File: config.mk
export PLATFORM = asap7
export DESIGN_NAME = bpsk_frame_controller
export DESIGN_NICKNAME = d
export VERILOG_FILES = /design/src/rtl/bpsk_frame_controller.sv
export SDC_FILE = /design/constraint.sdc
export NUM_CORES = 1
export LEC_CHECK = 0
export BUFFER_PORTS_ARGS = -buffer_cell BUFx2_ASAP7_75t_R
export CORE_MARGIN = 1
export CORE_UTILIZATION = 55
export CORNER = TC
export CTS_BUF_LIST = BUFx16f_ASAP7_75t_R
export CTS_CLUSTER_DIAMETER = 20
export DETAILED_ROUTE_END_ITERATION = 10
export MAX_ROUTING_LAYER = M5
export PLACE_DENSITY = 0.84
export RECOVER_POWER = 100
export SKIP_LAST_GASP = 1
export SYNTH_ARGS = -nofsm -noshare
export SYNTH_HDL_FRONTEND = slang
export SYNTH_SLANG_ARGS = --single-unit
File: constraint.sdc
# times in ps, capacitances in fF
create_clock -name clock -period 350 [get_ports clock]
set_clock_uncertainty 10 [all_clocks]
set_input_delay 17.5 -clock clock [delete_from_list [all_inputs] [get_ports clock]]
set_output_delay 17.5 -clock clock [all_outputs]
set_load 3 [all_outputs]
File: src/rtl/bpsk_frame_controller.sv
// BPSK receive framer: hunts for the sync word in either polarity, reads a
// length header, packs payload bits into bytes and queues them in a small
// output FIFO. It aborts the frame and asks the demodulator to re-acquire
// when symbols stop arriving mid-frame.
module bpsk_frame_controller #(
  parameter int                   SYNC_BITS      = 16,
  parameter logic [SYNC_BITS-1:0] SYNC_WORD      = 16'h2DD4,
  parameter int                   MAX_LEN        = 32,
  parameter int                   TIMEOUT_CYCLES = 65535,
  parameter int                   FIFO_DEPTH     = 4
) (
  input  logic       clock,
  input  logic       reset,
  input  logic       bit_in,
  input  logic       bit_write,
  output logic [7:0] byte_data,
  output logic       byte_last,
  output logic       byte_valid,
  input  logic       byte_ready,
  output logic       frame_active,
  output logic       sync_invert,
  output logic       demod_restart,
  output logic       frame_done,
  output logic       frame_error
);

  localparam int AW = $clog2(FIFO_DEPTH);
  localparam int TW = $clog2(TIMEOUT_CYCLES) + 1;
  localparam logic [TW-1:0] TIMEOUT_LAST = TW'(TIMEOUT_CYCLES - 1);
  localparam logic [7:0]    MAX_LEN_B    = 8'(MAX_LEN);

  localparam logic [1:0] ST_HUNT    = 2'd0;
  localparam logic [1:0] ST_LENGTH  = 2'd1;
  localparam logic [1:0] ST_PAYLOAD = 2'd2;

  logic [1:0]           state;
  logic [SYNC_BITS-2:0] shift_reg;
  logic [SYNC_BITS-1:0] shift_next;
  logic [2:0]           bit_cnt;
  logic [7:0]           byte_cnt;
  logic [7:0]           len_reg;
  logic [6:0]           data_shift;
  logic [7:0]           assembled;
  logic [TW-1:0]        timeout_cnt;

  logic [8:0]           fifo_mem [FIFO_DEPTH];
  logic [AW:0]          wr_ptr;
  logic [AW:0]          rd_ptr;

  logic eff;
  logic fifo_empty;
  logic fifo_full;
  logic pop;
  logic push;
  logic byte_complete;
  logic last_byte;
  logic timeout_hit;

  // Only the last SYNC_BITS-1 raw bits are stored; the live bit completes the window.
  assign shift_next    = {shift_reg, bit_in};
  assign eff           = bit_in ^ sync_invert;
  assign assembled     = {data_shift, eff};

  assign fifo_empty    = (wr_ptr == rd_ptr);
  assign fifo_full     = (wr_ptr[AW] != rd_ptr[AW]) &&
                         (wr_ptr[AW-1:0] == rd_ptr[AW-1:0]);
  assign byte_valid    = !fifo_empty;
  assign pop           = byte_valid && byte_ready;

  assign frame_active  = (state == ST_LENGTH) || (state == ST_PAYLOAD);
  assign byte_complete = bit_write && (state == ST_PAYLOAD) && (bit_cnt == 3'd7);
  assign last_byte     = (byte_cnt == len_reg - 8'd1);
  assign push          = byte_complete && (!fifo_full || pop);
  assign timeout_hit   = frame_active && !bit_write && (timeout_cnt == TIMEOUT_LAST);

  // The head entry is shown only while valid, so an empty FIFO presents zeros.
  assign byte_data     = byte_valid ? fifo_mem[rd_ptr[AW-1:0]][7:0] : 8'd0;
  assign byte_last     = byte_valid && fifo_mem[rd_ptr[AW-1:0]][8];

  // Frame sequencer: sync hunt, length header, payload assembly and the silence watchdog.
  always_ff @(posedge clock or posedge reset) begin
    if (reset) begin
      state         <= ST_HUNT;
      shift_reg     <= '0;
      bit_cnt       <= 3'd0;
      byte_cnt      <= 8'd0;
      len_reg       <= 8'd0;
      data_shift    <= 7'd0;
      timeout_cnt   <= '0;
      sync_invert   <= 1'b0;
      frame_done    <= 1'b0;
      frame_error   <= 1'b0;
      demod_restart <= 1'b0;
    end else begin
      frame_done    <= 1'b0;
      frame_error   <= 1'b0;
      demod_restart <= 1'b0;

      if (frame_active && !bit_write) begin
        timeout_cnt <= timeout_cnt + TW'(1);
      end else begin
        timeout_cnt <= '0;
      end

      case (state)
        ST_HUNT: begin
          if (bit_write) begin
            if (shift_next == SYNC_WORD || shift_next == ~SYNC_WORD) begin
              sync_invert <= (shift_next != SYNC_WORD);
              state       <= ST_LENGTH;
              shift_reg   <= '0;
              bit_cnt     <= 3'd0;
              data_shift  <= 7'd0;
            end else begin
              shift_reg <= shift_next[SYNC_BITS-2:0];
            end
          end
        end

        ST_LENGTH, ST_PAYLOAD: begin
          if (bit_write) begin
            data_shift <= assembled[6:0];
            bit_cnt    <= bit_cnt + 3'd1;
            if (bit_cnt == 3'd7) begin
              if (state == ST_LENGTH) begin
                if (assembled == 8'd0 || assembled > MAX_LEN_B) begin
                  frame_error <= 1'b1;
                  state       <= ST_HUNT;
                end else begin
                  len_reg  <= assembled;
                  byte_cnt <= 8'd0;
                  state    <= ST_PAYLOAD;
                end
              end else if (!push) begin
                frame_error <= 1'b1;
                state       <= ST_HUNT;
              end else begin
                byte_cnt <= byte_cnt + 8'd1;
                if (last_byte) begin
                  frame_done <= 1'b1;
                  state      <= ST_HUNT;
                end
              end
            end
          end else if (timeout_hit) begin
            frame_error   <= 1'b1;
            demod_restart <= 1'b1;
            state         <= ST_HUNT;
            bit_cnt       <= 3'd0;
            timeout_cnt   <= '0;
          end
        end

        default: state <= ST_HUNT;
      endcase
    end
  end

  // FIFO pointers; reset discards any queued bytes.
  always_ff @(posedge clock or posedge reset) begin
    if (reset) begin
      wr_ptr <= '0;
      rd_ptr <= '0;
    end else begin
      if (push) wr_ptr <= wr_ptr + (AW+1)'(1);
      if (pop)  rd_ptr <= rd_ptr + (AW+1)'(1);
    end
  end

  // FIFO storage carries the byte plus its end-of-frame flag.
  always_ff @(posedge clock) begin
    if (push) fifo_mem[wr_ptr[AW-1:0]] <= {last_byte, assembled};
  end

endmodule

# --- Word level (Yosys, flattened, before mapping) ---
# Memories as Yosys holds them, arrays and structs flattened.
# Index checks and enable logic that the tools add are counted.
word_totals:
  register_bits: 70
  latchBits: 0
  mem_bits_rw: 36
  romBits: 0
  inputBits: 5
  output_inout_bits: 15
  word_cells: 113
  mem_count: 1
memory_table:
  columns: ["name", "depth", "word_bits", "rd", "rd_ports_with_merged_regs", "wr", "line", "rtl"]
  rows:
  - ["fifo_mem", 4, 9, 1, 0, 1, "46", "logic [8:0] fifo_mem [FIFO_DEPTH];"]
op_classes:
  addsub: 6
  multipliers: 0
  div: 0
  n_lt_le_gt_ge: 1
  eq_ne: 18
  shifts: 0
  n_mux: 45
  n_bitwise: 2
  n_reduce_logical: 27
op_table:
  columns: ["operator", "count"]
  rows:
  - ["17-bit 2-to-1 mux", 4]
  - ["8-bit 2-to-1 mux", 4]
  - ["7-bit 2-to-1 mux", 3]
  - ["2-bit 2-to-1 mux", 9]
  - ["17-bit by 1-bit adder with 17-bit output (second input constant)", 1]
  - ["17-bit by 16-bit == test with 1-bit output (second input constant)", 1]
  - ["1-bit 2-to-1 mux", 17]
  - ["16-bit by 14-bit == test with 1-bit output (second input constant)", 1]
  - ["16-bit == test (second input constant)", 1]
  - ["16-bit by 14-bit != test with 1-bit output (second input constant)", 1]
  - ["15-bit 2-to-1 mux", 1]
  - ["5-bit AND reduction", 3]
  - ["7-bit case mux with 2 select lines", 1]
  - ["3-bit 2-to-1 mux", 4]
  - ["3-bit by 1-bit adder with 3-bit output (second input constant)", 3]
  - ["8-bit by 1-bit adder with 8-bit output (second input constant)", 1]
  - ["8-bit == test", 1]
  - ["8-bit by 6-bit > comparator with 1-bit output (second input constant)", 1]
  - ["1-bit logical AND", 8]
  - ["8-bit zero test", 1]
  - ["2-bit != test (second input constant)", 4]
  - ["4-bit AND reduction", 2]
  - ["8-bit by 1-bit subtractor with 8-bit output (second input constant)", 1]
  - ["3-bit != test (second input constant)", 2]
  - ["18 further kinds", 24]

# --- Longest topological paths before layout ---
depth:
  ltp_word: 10
  mapped_depth: 9
  depth_no_buf: 7

# --- Worst setup path after synthesis ---
# OpenSTA, ideal clock, no wires.
synth_timing:
  kind: "flip-flop to flip-flop"
  start: "register timeout_cnt[0]"
  end: "register timeout_cnt[16]"
  t_arrival_ps: 333.1
  slack_ps: -11.6
  path_stages_with_launch: 8
  n_path_buf: 0
  path_cell_list: "DFFASRHQNx1 -> OR5x2 -> OR4x2 -> OR3x1 -> OR2x2 -> OR3x1 -> XNOR2x1 -> AND2x4"
synth_via:
  elab_chain_len: 5
  elab_cells_between_ends: 7
  classes_between: "add/sub (1); eq/ne (1); mux (4); reduce/logical (1)"
synth_lines:
  columns: ["element", "line", "rtl"]
  rows:
  - ["from (decl)", "44", "logic [TW-1:0] timeout_cnt;"]
  - ["from (signal assigned)", "100", "timeout_cnt <= timeout_cnt + TW'(1);"]
  - ["17-bit by 1-bit adder with 17-bit output or 17-bit by 16-bit == test with 1-bit output (tied branches)", "100, 74", null]
  - ["17-bit 2-to-1 mux or 1-bit logical AND (tied branches)", "99, 74", null]
  - ["17-bit 2-to-1 mux", "145", "end else if (timeout_hit) begin"]
  - ["17-bit 2-to-1 mux", "121", "if (bit_write) begin"]
  - ["17-bit 2-to-1 mux *", "105", "case (state)"]
# Every way passes the cells marked *; elsewhere a longest branch is shown, timed or not.
# A chain may end at the register's enable or synchronous reset.

# --- Worst setup path in the final report ---
layout_timing:
  start: "register timeout_cnt[4]"
  end: "register timeout_cnt[16]"
# Same word-level chain as after synthesis.

==> reports/metrics.cfg <==
[outcome]
outcome=finished clean

[routing]
drt-m2-wl_um=501
drc_errors=0
wirelength_um=1380
m4WireLength_um=116
first_iter_violations=137
ant_nets=0
num_vias=5218
dr.pass1.iters=4
via_per_inst=6.85
dr_wl_m3_um=747
wire_per_inst_um=1.81

[floorplanning]
initial_core_util=0.560
die-area_um2=196
ios=20
rows=44
die_h_um=14.0
fp.coreArea_um2=142
chipWidth_um=14.0

[synthesis]
yosys.area.top_type=DFFASRHQNx1
synth_top_area_share=0.334
yosys_warnings=1
synth_ff_type=DFFASRHQNx1
post_synth_num_cell_types=34
synthArstFlopShare=0.660
ys_ff_latch=106
postSynthAreaPerCell_um2=0.143
synth.most_common_cell=DFFASRHQNx1
syn_area_um2=79.3
postSynthCellCount=555
synth_seq_area_share=0.467
synth_commonest_cells=DFFASRHQNx1 (70), NAND2x1 (57), INVx1 (54)
synth.area.top_cells=DFFASRHQNx1 (33%), DFFHQNx1 (13%), NAND2x1 (6.3%)

[layout]
fill_cells=672
n_antenna_cell=0
final_nets=674
area_delta_synth_final_pct=15.2
largest_register_ff_count=36
drive_above_1_share=0.310

[timing]
clock.fmax_mhz=2920
finalHoldViolations=0
fin_ws_ps=7.87
rsz0062_at_grt=no
slew_viol_final=0
finalCritPeriodShare=0.978
fin_crit_ps=342
worst_pin_slew_ps=289
setup_viol=0
relSlewSlack=0.0953

[run]
cap_violations=0

[pwr]
switchingPower_w=0.000373
ir_drop_mv=4.03
powerDensity_nw_per_um2=11800
p_clk_frac=0.304
finalPower_w=0.00108
switching_share=0.347
pwr-share-seq=0.364
power.leakage_nw=75.1
p_int_w=0.000703
combPwrFrac=0.331

[place]
place.gp.congestion=0.587
place_hpwl_um=1010
pre_cts_ws_ps=4.45
numPortBuffers=19

[critical_path]
critPathLaunchType=flip-flop
critPathCaptureType=flip-flop
cp.arrival_ps=362
critPathMaxFanout=4
crit_type=flip-flop to flip-flop
cp.required_ps=370

[global_routing]
grt_start_max_net_pins=39
first_global_vias=4850
grt_pass1_wl_um=2290
grt_overflow=0
grt_use_total=0.117

[clocking]
cts.sinks=106
clockRootBuffer=BUFx16f
htree_num_levels=3
clk_pin_slew_ps=13
max-clock-path-buffers=2
tritoncts=built
cts_buffers=9
clk_latency_ps=50

[worst_hold_path]
min_path_type=primary input to flip-flop

-- critical path, stage by stage (launching register included) --
cell and delay [ps]:
DFFASRHQNx1 66, OR5x2 59, OR4x2 48, OR3x1 35
OR2x2 31, OR3x1 36, XNOR2x1 17, AND2x4 20
-- cells in the final DEF, fill, tap and decap left out, types with 7 or more instances in the layout --
master and n:
DFFASRHQNx1 70, TIEHIx1 70, NAND2x1 57, INVx1 54, OA21x2 37, DFFHQNx1 36, BUFx2 36, AND3x1 33
BUFx3 32, AND2x2 28, OR3x1 25, OA211x2 20, NOR2x1 19, AO21x1 19, AOI21x1 18, OAI21x1 17
OR2x2 14, XNOR2x2 13, OR4x1 11, AND4x1 9, BUFx16f 9, XOR2x2 8, AOI211x1 8, OAI22x1 7
-- metrics by stage --
step | std cells | hold WS [ps] | TNS [ps] | instance area, µm² | utilization
2_1_floorplan | 624 | 11.8 | -7.13 | 82.3 | -
3_3_place_gp | 742 | 38.6 | 0 | 87.9 | 0.620
3_5_place_dp | 742 | 39.7 | 0 | 87.9 | 0.620
4_1_cts | 762 | 3.11 | 0 | 91.7 | 0.647
5_1_grt | 762 | 4.48 | 0 | 91.4 | 0.644
6_report | 762 | 4.19 | 0 | 91.4 | 0.644
-- kinds of logic (layout without fill, tap and decap cells) --
group	after synthesis	in the layout	synth area share
compound gates	129	129	0.185
xor+xnor	23	23	0.0469
buf+inv	89	139	0.0623
flops	106	106	0.467
other cells	1	70	0.000551
simple gates	207	207	0.238
-- routing by layer --
| layer | track usage | vias up | share of wire |
|---|---|---|---|
| M6 | - | 0 | 0 |
| M4 | 0.0226 | 20 | 0.084 |
| M2 | 0.201 | 2921 | 0.36 |
| M7 | - | - | 0 |
| M5 | 0.0174 | 0 | 0.012 |
| M1 | - | 2022 | - |
| M3 | 0.196 | 255 | 0.54 |
-- power by group through the flow --
stage | Combinational [W] | Sequential [W] | Clock, W
detailed placement | 0.000357 | 0.000399 | 0
floorplan | 0.000288 | 0.000394 | 0
finish | 0.000357 | 0.000392 | 0.000327
global placement | 0.000352 | 0.000397 | 0
global route | 0.000374 | 0.000395 | 0.000341
CTS | 0.000359 | 0.000392 | 0.000330
-- layout make-up --
class	instances	area, µm²	area share
clock buffer	9	2.89	0.0316
tie	70	3.06	0.0335
sequential	106	37.0	0.405
tap	88	2.57	0.0281
multi-input combinational	359	37.3	0.408
clock inverter	7	0.569	0.00622
timing repair buffer	69	5.57	0.0610
inverter	54	2.36	0.0259
-- final timing paths --
check / start / end / slack (ps) / cells past startpoint
worst max-delay path: timeout_cnt[4]$_DFF_PP0_ / timeout_cnt[16]$_DFF_PP0_ / 8 / 7
worst min-delay path: byte_ready / rd_ptr[0]$_DFFE_PP0P_ / 4 / 4
worst max register to register: timeout_cnt[4]$_DFF_PP0_ / timeout_cnt[16]$_DFF_PP0_ / 8 / 7
worst min register to register: fifo_mem[1][3]$_DFFE_PP_ / fifo_mem[1][3]$_DFFE_PP_ / 43 / 1
max in group asynchronous: reset / wr_ptr[2]$_DFFE_PP0P_ / 111 / 4
min in group asynchronous: reset / frame_error$_DFF_PP0_ / 48 / 3
-- repair_timing --
item | CTS | global route
setup endpoints to repair | 1 | 2
hold buffers | 3 | 0
setup buffers | 1 | 0
pin swaps | 1 | 2
gates resized for setup | 0 | 1
endpoints found under the hold margin | 35 | 0
(Power assumes the default switching activity.)
